**config.mk**
```make
export PLATFORM = ihp-sg13g2
export DESIGN_NAME = iod_dly_ctrl
export DESIGN_NICKNAME = d
export VERILOG_FILES = /design/src/rtl/iod_dly_ctrl.sv
export SDC_FILE = /design/constraint.sdc
export NUM_CORES = 1
export LEC_CHECK = 0
export BUFFER_PORTS_ARGS = -buffer_cell sg13g2_buf_2
export CORE_UTILIZATION = 28
export DETAILED_ROUTE_END_ITERATION = 12
export HOLD_SLACK_MARGIN = 0.02
export PLACE_DENSITY_LB_ADDON = 0.15
export SYNTH_ARGS = -nofsm -noshare
export SYNTH_HDL_FRONTEND = slang
export SYNTH_SLANG_ARGS = --single-unit
```
**constraint.sdc**
```tcl
create_clock -name FAB_CLK -period 1.5 [get_ports FAB_CLK]
set_clock_uncertainty 0.1 [all_clocks]
set_input_delay 0 -clock FAB_CLK [delete_from_list [all_inputs] [get_ports FAB_CLK]]
set_output_delay 0 -clock FAB_CLK [all_outputs]
set_load 0.01 [all_outputs]
```
**src/rtl/iod_dly_ctrl.sv**
```systemverilog
// iod_dly_ctrl: sequences MOVE/LOAD pulses into an IOD delay line on request,
// tracks the tap index locally and reports completion with a DONE/ERR pair.
module iod_dly_ctrl #(
  parameter int MAX_TAP   = 127,
  parameter int LOAD_TAP  = 1,
  parameter int MOVE_GAP  = 3,
  parameter int LOAD_WAIT = 4
) (
  input  logic       FAB_CLK,
  input  logic       ARST_N,
  input  logic       REQ_VALID,
  output logic       REQ_READY,
  input  logic [1:0] REQ_OP,
  input  logic [7:0] REQ_TAPS,
  output logic       DONE,
  output logic       ERR,
  output logic [7:0] TAP_POS,
  output logic       DELAY_LINE_MOVE,
  output logic       DELAY_LINE_DIRECTION,
  output logic       DELAY_LINE_LOAD,
  input  logic       DELAY_LINE_OUT_OF_RANGE
);

  typedef enum logic [2:0] {
    S_IDLE, S_SETUP, S_PULSE, S_GAP, S_LOAD, S_LWAIT, S_FIN
  } state_t;

  localparam logic [1:0] OP_INC  = 2'b00;
  localparam logic [1:0] OP_DEC  = 2'b01;
  localparam logic [1:0] OP_LOAD = 2'b10;

  localparam logic [7:0] LOAD_TAP_C = 8'(LOAD_TAP);
  localparam logic [7:0] MAX_TAP_C  = 8'(MAX_TAP);
  // Wait counters count down to zero, so they start one below the length.
  localparam logic [3:0] GAP_INIT   = 4'(MOVE_GAP - 1);
  localparam logic [3:0] LWAIT_INIT = 4'(LOAD_WAIT - 1);

  state_t     state_q;
  logic       ready_q, done_q, err_q, move_q, load_q, dir_q;
  logic [7:0] tap_q, cnt_q;
  logic [3:0] wcnt_q;

  logic       step_ok_d;
  logic [7:0] tap_d;

  // Range guard for the next step and the tap value a step produces.
  always_comb begin
    step_ok_d = dir_q ? (tap_q < MAX_TAP_C) : (tap_q != 8'd0);
    tap_d     = dir_q ? (tap_q + 8'd1) : (tap_q - 8'd1);
  end

  // Control FSM; every output is a register updated alongside the state.
  // The request opcode is captured by the state taken on acceptance plus
  // dir_q, and REQ_TAPS by cnt_q, so no separate opcode register is kept.
  always_ff @(posedge FAB_CLK or negedge ARST_N) begin
    if (!ARST_N) begin
      state_q <= S_IDLE;
      ready_q <= 1'b0;
      done_q  <= 1'b0;
      err_q   <= 1'b0;
      move_q  <= 1'b0;
      load_q  <= 1'b0;
      dir_q   <= 1'b0;
      tap_q   <= LOAD_TAP_C;
      cnt_q   <= 8'd0;
      wcnt_q  <= 4'd0;
    end else begin
      move_q <= 1'b0;
      load_q <= 1'b0;
      done_q <= 1'b0;
      err_q  <= 1'b0;
      case (state_q)
        S_IDLE: begin
          ready_q <= 1'b1;
          if (REQ_VALID && ready_q) begin
            ready_q <= 1'b0;
            cnt_q   <= REQ_TAPS;
            if (REQ_OP == OP_INC || REQ_OP == OP_DEC) begin
              if (REQ_TAPS == 8'd0) begin
                state_q <= S_FIN;
                done_q  <= 1'b1;
              end else begin
                state_q <= S_SETUP;
                dir_q   <= (REQ_OP == OP_INC);
              end
            end else if (REQ_OP == OP_LOAD) begin
              state_q <= S_LOAD;
              load_q  <= 1'b1;
            end else begin
              state_q <= S_FIN;
              done_q  <= 1'b1;
              err_q   <= 1'b1;
            end
          end
        end
        // Direction has been stable for this cycle; first step if legal.
        S_SETUP: begin
          if (step_ok_d) begin
            state_q <= S_PULSE;
            move_q  <= 1'b1;
          end else begin
            state_q <= S_FIN;
            done_q  <= 1'b1;
            err_q   <= 1'b1;
          end
        end
        S_PULSE: begin
          tap_q   <= tap_d;
          cnt_q   <= cnt_q - 8'd1;
          wcnt_q  <= GAP_INIT;
          state_q <= S_GAP;
        end
        // IOD range flag aborts at once; otherwise wait out the gap.
        S_GAP: begin
          if (DELAY_LINE_OUT_OF_RANGE) begin
            state_q <= S_FIN;
            done_q  <= 1'b1;
            err_q   <= 1'b1;
          end else if (wcnt_q != 4'd0) begin
            wcnt_q <= wcnt_q - 4'd1;
          end else if (cnt_q == 8'd0) begin
            state_q <= S_FIN;
            done_q  <= 1'b1;
          end else if (step_ok_d) begin
            state_q <= S_PULSE;
            move_q  <= 1'b1;
          end else begin
            state_q <= S_FIN;
            done_q  <= 1'b1;
            err_q   <= 1'b1;
          end
        end
        S_LOAD: begin
          tap_q   <= LOAD_TAP_C;
          wcnt_q  <= LWAIT_INIT;
          state_q <= S_LWAIT;
        end
        S_LWAIT: begin
          if (wcnt_q != 4'd0) begin
            wcnt_q <= wcnt_q - 4'd1;
          end else begin
            state_q <= S_FIN;
            done_q  <= 1'b1;
          end
        end
        S_FIN: begin
          state_q <= S_IDLE;
          ready_q <= 1'b1;
          dir_q   <= 1'b0;
        end
        default: begin
          state_q <= S_IDLE;
          ready_q <= 1'b0;
        end
      endcase
    end
  end

  assign REQ_READY            = ready_q;
  assign DONE                 = done_q;
  assign ERR                  = err_q;
  assign TAP_POS              = tap_q;
  assign DELAY_LINE_MOVE      = move_q;
  assign DELAY_LINE_DIRECTION = dir_q;
  assign DELAY_LINE_LOAD      = load_q;

endmodule

```
# Word level (Yosys, flattened, before mapping)
# Index checks and enable logic that the tools add are counted.
# word_totals
inputBits,14
output_inout_bits,14
elab_cells,95
ff_bits,29
# op_classes
n_lt_le_gt_ge,1
n_addsub,4
muxes,49
n_eq_ne,14
reduce_logical,17
# op_table
op,count
case mux 8 bit (2 select lines),2
two-way mux 1 bit,27
two-way mux 3 bit,8
case mux 3 bit (6 select lines),1
logical NOT 8 bit,2
two-way mux 8 bit,2
case mux 4 bit (4 select lines),1
subtractor 8 x 1 -> 8 bit (second input constant),2
!= test 2 bit (second input constant),5
== test 3 bit (second input constant),3
adder 8 x 1 -> 8 bit (second input constant),1
less-than comparator 8 x 7 -> 1 bit (second input constant),1
two-way mux 4 bit,2
nonzero test 4 bit,2
nonzero test 8 bit,1
== test 3 x 2 -> 1 bit (second input constant),2
case mux 1 bit (3 select lines),2
nonzero test 2 bit,3
OR reduction 5 bit,1
case mux 1 bit (2 select lines),2
case mux 1 bit (4 select lines),1
AND reduction 2 bit,2
AND reduction 4 bit,1
subtractor 4 x 1 -> 4 bit (second input constant),1
10 further kinds,10

# Longest topological paths before layout
# Gate-level depths: netlist of run 1.
# depth
ltp_word,7
mapped_depth,7
ltp_nobuf,5

# Worst setup path before layout of run 1
# No wires, ideal clock.
# synth_timing
kind,register to register
startpoint,reg dir_q (netlist: DELAY_LINE_DIRECTION)
endpoint,reg tap_q[6] (netlist: TAP_POS[6])
synth_period_minus_slack_ns,1.154
path_buffers,1
stages_incl_launch_ff,7
setup_slack_ns,0.346
required_time_ns,1.280
arrival_time_ns,0.934
setup_time_ns,0.120
path_cell_list,dfrbpq_1 > or2_1 > buf_2 > nor3_1 > a22oi_1 > or4_1 > nand3_1
# synth_via
elab_chain_len,2
# synth_rtl
element,line_no,source
"start, declared",39,"logic ready_q, done_q, err_q, move_q, load_q, dir_q;"
"start signal, assigned",84,dir_q <= (REQ_OP == OP_INC);
two-way mux 8 bit,49,tap_d = dir_q ? (tap_q + 8'd1) : (tap_q - 8'd1);
case mux 8 bit (2 select lines),72,case (state_q)
"end signal, assigned",108,tap_q <= tap_d;
"end, declared",40,"logic [7:0] tap_q, cnt_q;"
# No other way between the ends.
# A chain may end at the register's enable or synchronous reset.

# Final worst setup path of run 1
# layout_timing
startpoint,reg state_q[1]
endpoint,reg load_q (netlist: DELAY_LINE_LOAD)
# layout_via
elab_chain_len,2
# layout_rtl
element,line_no,source
"start, declared",38,state_t state_q;
"start signal, assigned",57,state_q <= S_IDLE;
"start signal, assigned",80,state_q <= S_FIN;
"start signal, assigned",83,state_q <= S_SETUP;
logical NOT 3 bit,72,
two-way mux 1 bit,72,
"end signal, assigned",62,load_q <= 1'b0;
"end signal, assigned",69,load_q <= 1'b0;
"end signal, assigned",88,load_q <= 1'b1;
"end, declared",39,
# No other way between the ends.

==> flow_summary.rst, run 1 <==
.. list-table::
   :header-rows: 1

   * - Metric
     - Value
   * - CP endpoint
     - DELAY_LINE_LOAD$_DFF_PN0_
   * - Total DRC errors in the routed layout
     - 0
   * - Synth cell types
     - 32
   * - Number of sinks driven by the clock tree
     - 29
   * - Die Height
     - 148 microns
   * - Share of final-layout standard cells stronger than drive strength 1
     - 0.141
   * - Sequential cell fraction of total power
     - 0.463
   * - Worst skew pair latency
     - 0.23 ns
   * - Pins over their fanout limit
     - 0
   * - Number of antenna violations at the first check in global routing
     - 0
   * - Max Slew Vio Count
     - 0
   * - Static Leakage
     - between 500 and 600 nW
   * - Kind of path behind the tightest hold check
     - in -> reg
   * - Final setup fails
     - 0
   * - TritonCTS clock tree
     - done
   * - Core Box Area
     - 0.0123 sq mm
   * - Overall fraction of global-route tracks in use
     - 0.0533
   * - Count of port buffers added during placement
     - 27
   * - Count of cell instances traversed by the critical path
     - 6
   * - Initial Util
     - 0.289
   * - Buffers and inverters on the worst path
     - 3
   * - Post-route ant nets
     - 0
   * - Relative contribution of combinational cells to total power
     - 0.424
   * - Start-to-end type of the worst setup path
     - reg -> reg
   * - R2R setup slack
     - 0.15 ns
   * - Maximum number of pins on one net before global-route repair
     - 9
   * - Largest stage delay, worst path
     - about 0.36 ns
   * - Yosys reg bits
     - 29
   * - Minimum period implied by the final worst setup slack
     - roughly 1.3 ns
   * - Setup repair after global routing missed its margin
     - false
   * - Netlist Area Pre-Place
     - 0.00356 sq mm
   * - DRT Pass-1 Iters
     - 4
   * - Endpoint of the worst register-to-register path
     - DELAY_LINE_LOAD$_DFF_PN0_
   * - Internal power component
     - 2.42 mW
   * - Average footprint of a synthesized cell
     - 14.0 sq um
   * - Number of nets in the layout
     - 333
   * - Period utilisation layout
     - 0.898
   * - Reported net switching power
     - 1.42 mW
   * - Hold violation total from the final report
     - 0
   * - Placement row count
     - 29
   * - Worst setup path start
     - state_q[1]$_DFFE_PN0P_
   * - Slew Limit Headroom
     - 0.894
   * - Diode count
     - 0
   * - Number of global-route vias before repair
     - 2,050
   * - Sequential cell area
     - around 0.0014 sq mm
   * - Average routed wire per standard cell
     - around 26 microns
   * - Final worst setup slack
     - between 0.15 and 0.2 ns
   * - Timing-limited maximum frequency
     - 743 MHz
   * - Synthesized netlist cell count
     - between 200 and 300
   * - Share of total power consumed by net switching
     - 0.369
   * - Crit path arrival time
     - 1.35 ns
   * - Worst setup slack after placement
     - 0.236 ns
   * - Via count of the routed design
     - 2,035
   * - Clock buffers created by TritonCTS
     - 9
   * - Synth warn
     - 1
   * - FILL cells
     - 850
   * - Clock group share of total power
     - 0.113
   * - CTS H-Tree Depth
     - 3
   * - Data required time at the worst endpoint
     - around 1.5 ns
   * - Maximum VDD drop
     - 5.47 mV
   * - Worst min-delay path startpoint
     - REQ_VALID
   * - Worst R2R Start
     - state_q[1]$_DFFE_PN0P_
   * - Sequential cell area fraction in the yosys report
     - 0.399
   * - Die Outline Area
     - ~0.022 sq mm
   * - Total congestion overflow after global routing
     - 0
   * - Setup TNS
     - 0 ns
   * - Synthesized netlist net count
     - about 270
   * - Power per cell area
     - a little over 900 mW/mm^2
   * - Worst Reg-to-Reg Cells
     - 6
   * - Endpoint kind of the worst setup timing path
     - flop
   * - Kind of cell adding the most delay to the critical path
     - buffers and inverters
   * - Area of the multi-input gates
     - 0.00191 sq mm
   * - Placed Cells incl. Taps
     - 295
   * - Post-CTS Repair Setup Buffers
     - 0
   * - Top library cells by usage in the layout, fill and taps aside
     - sg13g2_o21ai_1, sg13g2_dfrbpq_1, sg13g2_buf_2, sg13g2_buf_1, sg13g2_a21oi_1
   * - Number of non-filler instances in the completed layout
     - 320
   * - Routability Congestion
     - between 0.4 and 0.5
   * - Number of tap cells added at floorplan
     - 0
   * - Most common library cell in the layout ignoring fill and taps
     - sg13g2_o21ai_1
   * - Global-route wire length before repair
     - roughly 13 mm
   * - Root cell of the clock tree
     - sg13g2_buf_4
   * - Final wirelength
     - 8.17 mm
   * - CTS clock-pin slew for the worst setup and hold paths
     - 0.04 ns
   * - Minimum hold slack
     - 0.0487 ns
   * - Startpoint class of the critical path
     - flop
   * - Die outline width
     - about 150 microns
   * - Cell Chain, Critical Path
     - buf_2 -> inv_1 -> nand2_1 -> nor3_2 -> and3_1 -> dlygate4sd3_1
   * - Status
     - complete, no violations
   * - Area growth from synthesis to final layout
     - 18.4%
   * - Max-cap violation count
     - 0
   * - Vias per inst
     - 6.36
   * - Maximum number of buffers from clock root to sink
     - 2
   * - CP max-delay cell
     - sg13g2_dlygate4sd3_1
   * - Measured slew at the worst slew-check pin
     - 0.266 ns
   * - Detailed Place HPWL
     - about 6.1 mm
   * - CP max FO
     - 8
   * - Initial detailed-routing violation count
     - 148
   * - I/O Pins
     - 28
==> worst min-delay path by stage <==
stage | to | cells past startpoint
global placement | DELAY_LINE_LOAD$_DFF_PN0_ | 2
floorplan | DELAY_LINE_LOAD$_DFF_PN0_ | 1
finish | state_q[0]$_DFFE_PN0P_ | 4
global route | state_q[0]$_DFFE_PN0P_ | 4
CTS | state_q[1]$_DFFE_PN0P_ | 4
detailed placement | DELAY_LINE_LOAD$_DFF_PN0_ | 2
==> power by group through the flow <==
| stage | Sequential (mW) | Clock [mW] | Combinational [mW] |
|---|---|---|---|
| final | 1.78 | 0.432 | 1.62 |
| after detailed placement | 1.79 | 0 | 1.60 |
| after global routing | 1.82 | 0.470 | 1.83 |
| after global placement | 1.79 | 0 | 1.63 |
| after floorplan | 1.73 | 0 | 1.15 |
| after CTS | 1.77 | 0.440 | 1.63 |
==> through the flow <==
step / power (mW) / utilization / area, sq um
after global placement: 3.42 / 0.312 / 3850
after detailed placement: 3.38 / 0.312 / 3850
after floorplan: 2.89 / - / 3560
after CTS: 3.84 / 0.342 / 4210
final: 3.83 / 0.342 / 4210
after global routing: 4.11 / 0.342 / 4210
==> per-layer routing <==
| layer | up-vias | routed length (microns) | track usage |
|---|---|---|---|
| Metal5 | - | 0 | 0 |
| Metal2 | 949 | 4430 | 0.139 |
| Metal4 | 0 | 173 | 0 |
| Metal3 | 21 | 3580 | 0.0809 |
| Metal1 | 1065 | - | - |
==> repair_timing <==
item,4_1_cts,5_1_grt
hold endpoints to repair,16,0
setup endpoints to repair,0,1
resized for setup,0,2
hold buffers,13,0
==> worst min-delay path, delay by kind of cell <==
family | cells | cell delay (ns)
buffers and inverters | 1 | 0.07
and+or+nand+nor | 1 | 0.10
AOI/OAI and AO/OA | 2 | 0.16
==> sequential cells by signal (all words and copies together) (netlist names) <==
name and flops:
state_q 3, REQ_READY 1, DELAY_LINE_LOAD 1, DELAY_LINE_MOVE 1
TAP_POS 8, cnt_q 8, ERR 1, wcnt_q 4
DELAY_LINE_DIRECTION 1, DONE 1
==> synth_stat cells, drive strengths merged <==
library cell	instances	area [sq um]
nand3	5	45.4
o21ai	45	408
or4	4	58.1
and3	2	25.4
and2	10	90.7
nor4	9	109
a21o	6	76.2
dfrbpq	29	1420
nand4	1	10.9
nand2b	7	68.9
nor2	20	145
or3	2	27.2
nor3	12	109
a22oi	11	119
buf	15	172
or2	2	18.1
nand3b	1	12.7
nor2b	7	67.1
mux2	3	54.4
inv	12	67.1
a221oi	4	58.1
nand2	20	145
a21oi	26	236
xnor2	1	14.5
==> cell families (layout without fill, tap and decap cells) <==
logic type | count (synthesis) | after routing | synth area share
AO/OA/AOI/OAI | 92 | 92 | 0.252
multiplexers | 3 | 3 | 0.0153
buffers and inverters | 27 | 93 | 0.0673
AND/OR/NAND/NOR | 102 | 102 | 0.262
XOR/XNOR | 1 | 1 | 0.00408
flip-flops | 29 | 29 | 0.399
==> layout make-up <==
cell class | count | area share
clock inverters | 3 | 0.00387
clock buffers | 9 | 0.0310
multi-input cells | 198 | 0.452
flip-flops and latches | 29 | 0.337
repair buffers | 69 | 0.159
inverters | 12 | 0.0164
Note: power is estimated with default switching activity, not from simulation.
==> run 2, diff against run 1 <==
Clock period 1.5 ns to 1.1 ns, I/O delays scaled along.
==> flow_summary.rst, run 2 (synthesis gave the netlist of run 1 again) <==
.. list-table::
   :header-rows: 1

   * - Metric
     - Value
   * - Worst Reg-to-Reg Cells
     - 7 (+1)
   * - Slew Limit Headroom
     - 0.913 (+0.0190)
   * - Timing-limited maximum frequency
     - 883 MHz (+19%)
   * - Number of global-route vias before repair
     - 2,357 (+15%)
   * - CTS H-Tree Depth
     - 3 (unchanged)
   * - Count of port buffers added during placement
     - 27 (unchanged)
   * - Global-route track usage on Metal2
     - 0.144 (+0.00486)
   * - Area of the multi-input gates
     - 0.00204 sq mm (+6.9%)
   * - Worst setup slack after placement
     - -0.0566 ns (-0.293 ns)
   * - Worst R2R Start
     - TAP_POS[5]$_DFFE_PN0P_
   * - Max Slew Vio Count
     - 0 (unchanged)
   * - Maximum number of buffers from clock root to sink
     - 2 (unchanged)
   * - Vias per inst
     - 5.82 (-8.5%)
   * - Failing checks
     - negative setup slack
   * - CP endpoint
     - TAP_POS[7]$_DFFE_PN0P_
   * - Sequential cell area
     - 0.00144 sq mm (+1.4%)
   * - Metal4 routed wirelength
     - 158 microns (-8.7%)
   * - Total congestion overflow after global routing
     - 0 (unchanged)
   * - Clock buffers created by TritonCTS
     - 9 (unchanged)
   * - Start-to-end type of the worst setup path
     - reg -> reg
   * - Setup repair after global routing missed its margin
     - true
   * - Startpoint class of the critical path
     - flop
   * - Area growth from synthesis to final layout
     - 41.2%
   * - Initial detailed-routing violation count
     - 99 (-33%)
   * - Max-cap violation count
     - 0 (unchanged)
   * - Kind of path behind the tightest hold check
     - in -> reg
   * - FILL cells
     - 815 (-4.1%)
   * - Status
     - finished, violations left
   * - Detailed Place HPWL
     - 6.85 mm (+13%)
   * - Measured slew at the worst slew-check pin
     - 0.218 ns (-0.0477 ns)
   * - Die outline width
     - 148 microns (unchanged)
   * - Final wirelength
     - 9.01 mm (+10%)
   * - Routability Congestion
     - 0.463 (-1.7%)
   * - Top library cells by usage in the layout, fill and taps aside
     - sg13g2_buf_1, sg13g2_o21ai_1, sg13g2_buf_2, sg13g2_a21oi_1
   * - Initial Util
     - 0.289 (unchanged)
   * - CP max FO
     - 4 (-4)
   * - Root cell of the clock tree
     - sg13g2_buf_4
   * - Power per cell area
     - 1230 mW/mm^2 (+35%)
   * - Final standard cell utilization of the core
     - 0.408 (+0.0660)
   * - Worst skew pair latency
     - 0.23 ns (about the same)
   * - Endpoint kind of the worst setup timing path
     - flop
   * - Post-route ant nets
     - 0 (unchanged)
   * - Endpoint of the worst register-to-register path
     - TAP_POS[7]$_DFFE_PN0P_
   * - Total DRC errors in the routed layout
     - 0 (unchanged)
   * - Via count of the routed design
     - 2,274 (+12%)
   * - GRT Max-Usage Layer
     - Metal2
   * - Global-route wire length before repair
     - 14.4 mm (+11%)
   * - Crit path arrival time
     - 1.15 ns (-0.20 ns)
   * - Number of antenna violations at the first check in global routing
     - 0 (unchanged)
   * - Number of nets in the layout
     - 401 (+20%)
   * - Maximum VDD drop
     - 17.1 mV (+210%)
   * - Data required time at the worst endpoint
     - 1.12 ns (-0.38 ns)
   * - Number of tap cells added at floorplan
     - 0 (unchanged)
   * - Pins over their fanout limit
     - 0 (unchanged)
   * - Placement row count
     - 29 (unchanged)
   * - R2R setup slack
     - -0.03 ns (-0.19 ns)
   * - Final setup fails
     - 5 (+5)
   * - Setup TNS
     - -0.0905 ns (-0.0905 ns)
   * - Static Leakage
     - 477 nW (-7.8%)
   * - Overall fraction of global-route tracks in use
     - 0.0582 (+0.00497)
   * - Minimum period implied by the final worst setup slack
     - 1.13 ns (-0.214 ns)
   * - Worst setup path start
     - TAP_POS[5]$_DFFE_PN0P_
   * - Metal3 Use GR
     - 0.0942 (+0.0133)
   * - Diode count
     - 0 (unchanged)
   * - Final worst setup slack
     - -0.0328 ns (-0.186 ns)
   * - Maximum number of pins on one net before global-route repair
     - 9 (unchanged)
   * - Most common library cell in the layout ignoring fill and taps
     - sg13g2_buf_1
   * - Core Box Area
     - 0.0123 sq mm (unchanged)
   * - Share of final-layout standard cells stronger than drive strength 1
     - 0.248 (+0.107)
   * - Metal3 wire length
     - 4.02 mm (+13%)
   * - DRT Pass-1 Iters
     - 4 (unchanged)
   * - Die Height
     - 148 microns (unchanged)
   * - CTS clock-pin slew for the worst setup and hold paths
     - 0.04 ns (about the same)
   * - TritonCTS clock tree
     - done
   * - Sum of routed wire segments on Metal2
     - 4.83 mm (+9.1%)
   * - Average routed wire per standard cell
     - 23.0 microns (-9.8%)
   * - Period utilisation layout
     - 1.03 (+0.132)
   * - Metal4 track demand over resource in global routing
     - 0.000634 (+0.000634)
   * - Hold violation total from the final report
     - 0 (unchanged)
   * - Number of sinks driven by the clock tree
     - 29 (unchanged)
   * - Die Outline Area
     - 0.0218 sq mm (unchanged)
   * - I/O Pins
     - 28 (unchanged)
-- run 2: changes by cell type in the layout (fill, tap and decap cells not counted), sizes merged --
| cell | before | now |
|---|---|---|
| buf | 65 | 136 |
-- run 2: cell type report --
class                           count  area share
Clock buffer                       12      0.0303
Clock inverter                      3     0.00325
Inverter                           12      0.0134
Multi-Input combinational cell    198       0.405
Sequential cell                    29       0.287
Timing Repair Buffer              137       0.261
-- run 2: repair_timing --
| item | 4_1_cts | 5_1_grt |
|---|---|---|
| pin swaps | 14 | 10 |
| setup buffers | 11 | 11 |
| hold buffers | 13 | 0 |
| endpoints found under the hold margin | 17 | 0 |
| resized for setup | 10 | 27 |
| endpoints found under the setup margin | 6 | 23 |
-- run 2: critical path, stage by stage (launching register included) --
cell	delay, ns
sg13g2_dfrbpq_2	0.19
sg13g2_or4_1	0.25
sg13g2_buf_1	0.10
sg13g2_nor3_2	0.08
sg13g2_buf_1	0.09
sg13g2_o21ai_1	0.07
sg13g2_a21oi_1	0.08
sg13g2_a21o_1	0.08
-- run 2: layer usage --
metal   vias up  share of wire
Metal5        -              0
Metal4        0          0.018
Metal3       38           0.45
Metal2     1031           0.54
Metal1     1205              -
-- run 2: stage by stage --
step                hold slack (ns)  power, mW  std cells  instance area [sq um]
CTS                           0.173       5.92        380                   4800
finish                        0.136       6.17        391                   5030
floorplan                  -0.00953       3.97        254                   3600
detailed placement            0.119       5.16        343                   4340
global route                  0.161       6.64        391                   5030
global placement              0.116       5.16        343                   4340
-- run 2: worst min path at each step --
| stage | cells past startpoint | start | end |
|---|---|---|---|
| floorplan | 1 | REQ_OP[1] | DELAY_LINE_LOAD$_DFF_PN0_ |
| detailed placement | 2 | REQ_OP[1] | DELAY_LINE_LOAD$_DFF_PN0_ |
| CTS | 6 | REQ_TAPS[1] | state_q[2]$_DFFE_PN0P_ |
| finish | 6 | REQ_TAPS[4] | DONE$_DFF_PN0_ |
| global route | 6 | REQ_TAPS[6] | DELAY_LINE_DIRECTION$_DFFE_PN0P_ |
| global placement | 2 | REQ_OP[1] | DELAY_LINE_LOAD$_DFF_PN0_ |
-- run 2: where the power goes --
part / switching, mW / internal (mW) / total (mW)
clock network: 0.298 / 0.338 / 0.636
logic: 1.67 / 1.51 / 3.18
registers: 0.244 / 2.11 / 2.35
total: 2.21 / 3.96 / 6.17
==> run 3, diff against run 2 <==
--- a/config.mk
+++ b/config.mk
@@ -6,7 +6,7 @@
 export NUM_CORES = 1
 export LEC_CHECK = 0
-export BUFFER_PORTS_ARGS = -buffer_cell sg13g2_buf_2
 export CORE_UTILIZATION = 28
 export DETAILED_ROUTE_END_ITERATION = 12
+export DONT_BUFFER_PORTS = 1
 export HOLD_SLACK_MARGIN = 0.02
 export PLACE_DENSITY_LB_ADDON = 0.15
==> constraint.sdc (replaced) <==
create_clock -name FAB_CLK -period 1.1 [get_ports FAB_CLK]
set_clock_uncertainty 0.1 [all_clocks]
set_input_delay 0.055 -clock FAB_CLK [delete_from_list [all_inputs] [get_ports FAB_CLK]]
set_output_delay 0.055 -clock FAB_CLK [all_outputs]
set_load 0.01 [all_outputs]
==> flow_summary.rst, run 3 (synthesis gave the netlist of run 1 again) <==
.. list-table::
   :header-rows: 1

   * - Metric
     - Value
   * - Status
     - finished, violations left
   * - Failing checks
     - max-fanout violations, negative setup slack
   * - I/O Pins
     - 28 (unchanged)
   * - Die Height
     - 148 microns (unchanged)
   * - Number of nets in the layout
     - 366 (-8.7%)
   * - Minimum period implied by the final worst setup slack
     - 1.14 ns (+0.00570 ns)
   * - CP max-delay cell
     - sg13g2_or4_1
   * - Total DRC errors in the routed layout
     - 0 (unchanged)
   * - Final standard cell utilization of the core
     - 0.387 (-0.0215)
   * - Largest stage delay, worst path
     - 0.20 ns (-0.05 ns)
   * - Vias per inst
     - 6.08 (+4.6%)
   * - Worst R2R Start
     - TAP_POS[2]$_DFFE_PN0P_
   * - Metal4 routed wirelength
     - 146 microns (-7.6%)
   * - Buffers and inverters on the worst path
     - 1 (-1)
   * - Static Leakage
     - 487 nW (+2.1%)
   * - Core Box Area
     - 0.0123 sq mm (unchanged)
   * - Sequential cell area
     - 0.00144 sq mm (-0.25%)
   * - Initial Util
     - 0.289 (unchanged)
   * - Setup TNS
     - -0.0907 ns (-0.000174 ns)
   * - Kind of cell adding the most delay to the critical path
     - simple AND/OR/NAND/NOR gates
   * - Diode count
     - 0 (unchanged)
   * - Number of antenna violations at the first check in global routing
     - 0 (unchanged)
   * - Kind of path behind the tightest hold check
     - in -> reg
   * - Worst min-delay path startpoint
     - DELAY_LINE_OUT_OF_RANGE
   * - Placed Cells incl. Taps
     - 309 (-9.9%)
   * - Worst skew pair latency
     - 0.22 ns (about the same)
   * - Crit path arrival time
     - 1.15 ns (about the same)
   * - Die outline width
     - 148 microns (unchanged)
   * - Sum of routed wire segments on Metal2
     - 4.84 mm (+0.17%)
   * - Routability Congestion
     - 0.471 (+1.6%)
   * - Area of the multi-input gates
     - 0.00204 sq mm (+0.27%)
   * - Final wirelength
     - 9.02 mm (about the same)
   * - Final setup fails
     - 7 (+2)
   * - Max Slew Vio Count
     - 0 (unchanged)
   * - Number of global-route vias before repair
     - 2,131 (-9.6%)
   * - Final worst setup slack
     - -0.0385 ns (-0.00570 ns)
   * - CTS H-Tree Depth
     - 3 (unchanged)
   * - Placement row count
     - 29 (unchanged)
   * - Root cell of the clock tree
     - sg13g2_buf_4
   * - Overall fraction of global-route tracks in use
     - 0.0556 (-0.00267)
   * - Cell Chain, Critical Path
     - nand2b_2 -> buf_8 -> nor3_2 -> a22oi_1 -> or4_1 -> nand3_1
   * - Most common library cell in the layout ignoring fill and taps
     - sg13g2_buf_1
   * - Maximum number of buffers from clock root to sink
     - 2 (unchanged)
   * - Number of non-filler instances in the completed layout
     - 357 (-8.7%)
   * - Hold violation total from the final report
     - 0 (unchanged)
   * - Pins over their fanout limit
     - 1 (+1)
   * - Share of final-layout standard cells stronger than drive strength 1
     - 0.196 (-0.0520)
   * - Startpoint class of the critical path
     - flop
   * - Slew Limit Headroom
     - 0.911 (-0.00221)
   * - Total congestion overflow after global routing
     - 0 (unchanged)
   * - Global-route wire length before repair
     - 13.3 mm (-7.5%)
   * - Power per cell area
     - 1270 mW/mm^2 (+3.1%)
   * - Number of sinks driven by the clock tree
     - 29 (unchanged)
   * - Max-cap violation count
     - 0 (unchanged)
   * - Detailed Place HPWL
     - 6.33 mm (-7.6%)
   * - DRT Pass-1 Iters
     - 4 (unchanged)
   * - Setup repair after global routing missed its margin
     - true
   * - Area growth from synthesis to final layout
     - 33.8%
   * - Die Outline Area
     - 0.0218 sq mm (unchanged)
   * - TritonCTS clock tree
     - done
   * - Period utilisation layout
     - 1.04 (+0.00518)
   * - Maximum VDD drop
     - 18.4 mV (+7.5%)
   * - Maximum number of pins on one net before global-route repair
     - 30 (+21)
   * - Top library cells by usage in the layout, fill and taps aside
     - sg13g2_buf_1, sg13g2_o21ai_1, sg13g2_a21oi_1, sg13g2_dfrbpq_1
   * - FILL cells
     - 841 (+3.2%)
   * - Endpoint kind of the worst setup timing path
     - flop
   * - Number of tap cells added at floorplan
     - 0 (unchanged)
   * - Post-route ant nets
     - 0 (unchanged)
   * - CTS clock-pin slew for the worst setup and hold paths
     - 0.04 ns (about the same)
   * - Clock buffers created by TritonCTS
     - 9 (unchanged)
   * - Minimum hold slack
     - 0.0553 ns (-0.0807 ns)
   * - Data required time at the worst endpoint
     - 1.11 ns (about the same)
   * - Average routed wire per standard cell
     - 25.3 microns (+9.6%)
   * - CP max FO
     - 3 (-1)
   * - Via count of the routed design
     - 2,171 (-4.5%)
   * - Worst setup path start
     - TAP_POS[2]$_DFFE_PN0P_
   * - Initial detailed-routing violation count
     - 83 (-16%)
   * - Timing-limited maximum frequency
     - 878 MHz (-0.50%)
   * - Start-to-end type of the worst setup path
     - reg -> reg
   * - Metal3 wire length
     - 4.04 mm (+0.37%)
   * - Measured slew at the worst slew-check pin
     - 0.223 ns (+0.00554 ns)
   * - Count of port buffers added during placement
     - 0 (-100%)
run 3: worst min-delay path, stage by stage:
cell            delay [ns]
sg13g2_nor2b_1        0.05
sg13g2_o21ai_1        0.11
sg13g2_nand2_1        0.05
sg13g2_a22oi_1        0.07
run 3: cell type report:
class / count / share of cell area
clock buffers: 13 / 0.0335
multi-input cells: 198 / 0.429
repair buffers: 102 / 0.218
inverters: 12 / 0.0141
clock inverters: 3 / 0.00343
flip-flops and latches: 29 / 0.302
run 3: worst paths after layout:
path                                     endpoint  slack, ns  cells after the start
setup / recovery           TAP_POS[6]$_DFFE_PN0P_      -0.04                      6
hold / removal             state_q[2]$_DFFE_PN0P_       0.06                      4
setup reg to reg           TAP_POS[6]$_DFFE_PN0P_      -0.04                      6
hold reg to reg             wcnt_q[3]$_DFFE_PN0P_       0.19                      1
max in group asynchronous          DONE$_DFF_PN0_       0.48                      2
min in group asynchronous  TAP_POS[7]$_DFFE_PN0P_       0.38                      2
run 3: routing by layer:
metal | vias up | global-route usage | part of all wire
Metal1 | 1138 | - | -
Metal2 | 1003 | 0.129 | 0.54
Metal3 | 30 | 0.0966 | 0.45
Metal4 | 0 | 0 | 0.016
Metal5 | - | 0 | 0
run 3: per-stage QoR:
stage / cell area, sq um / power, mW / setup WS [ns]
final: 4760 / 6.03 / -0.0385
after floorplan: 3600 / 3.97 / -0.00500
after detailed placement: 4010 / 4.89 / -0.0435
after global routing: 4760 / 6.46 / -0.0825
after global placement: 4010 / 4.92 / -0.0403
after CTS: 4460 / 5.68 / -0.0204
run 3: power by group:
| part | switching [mW] | internal [mW] | total [mW] |
|---|---|---|---|
| Sequential | 0.227 | 2.10 | 2.33 |
| Clock | 0.290 | 0.348 | 0.638 |
| Combinational | 1.68 | 1.38 | 3.06 |
| Total | 2.20 | 3.83 | 6.03 |
run 3: repair_timing:
item                                    4_1_cts  5_1_grt
endpoints found under the setup margin       15       20
pin swaps                                     6       24
setup buffers                                 5       13
gates resized for setup                       8       30
endpoints found under the hold margin        45       29
hold buffers                                 12        2
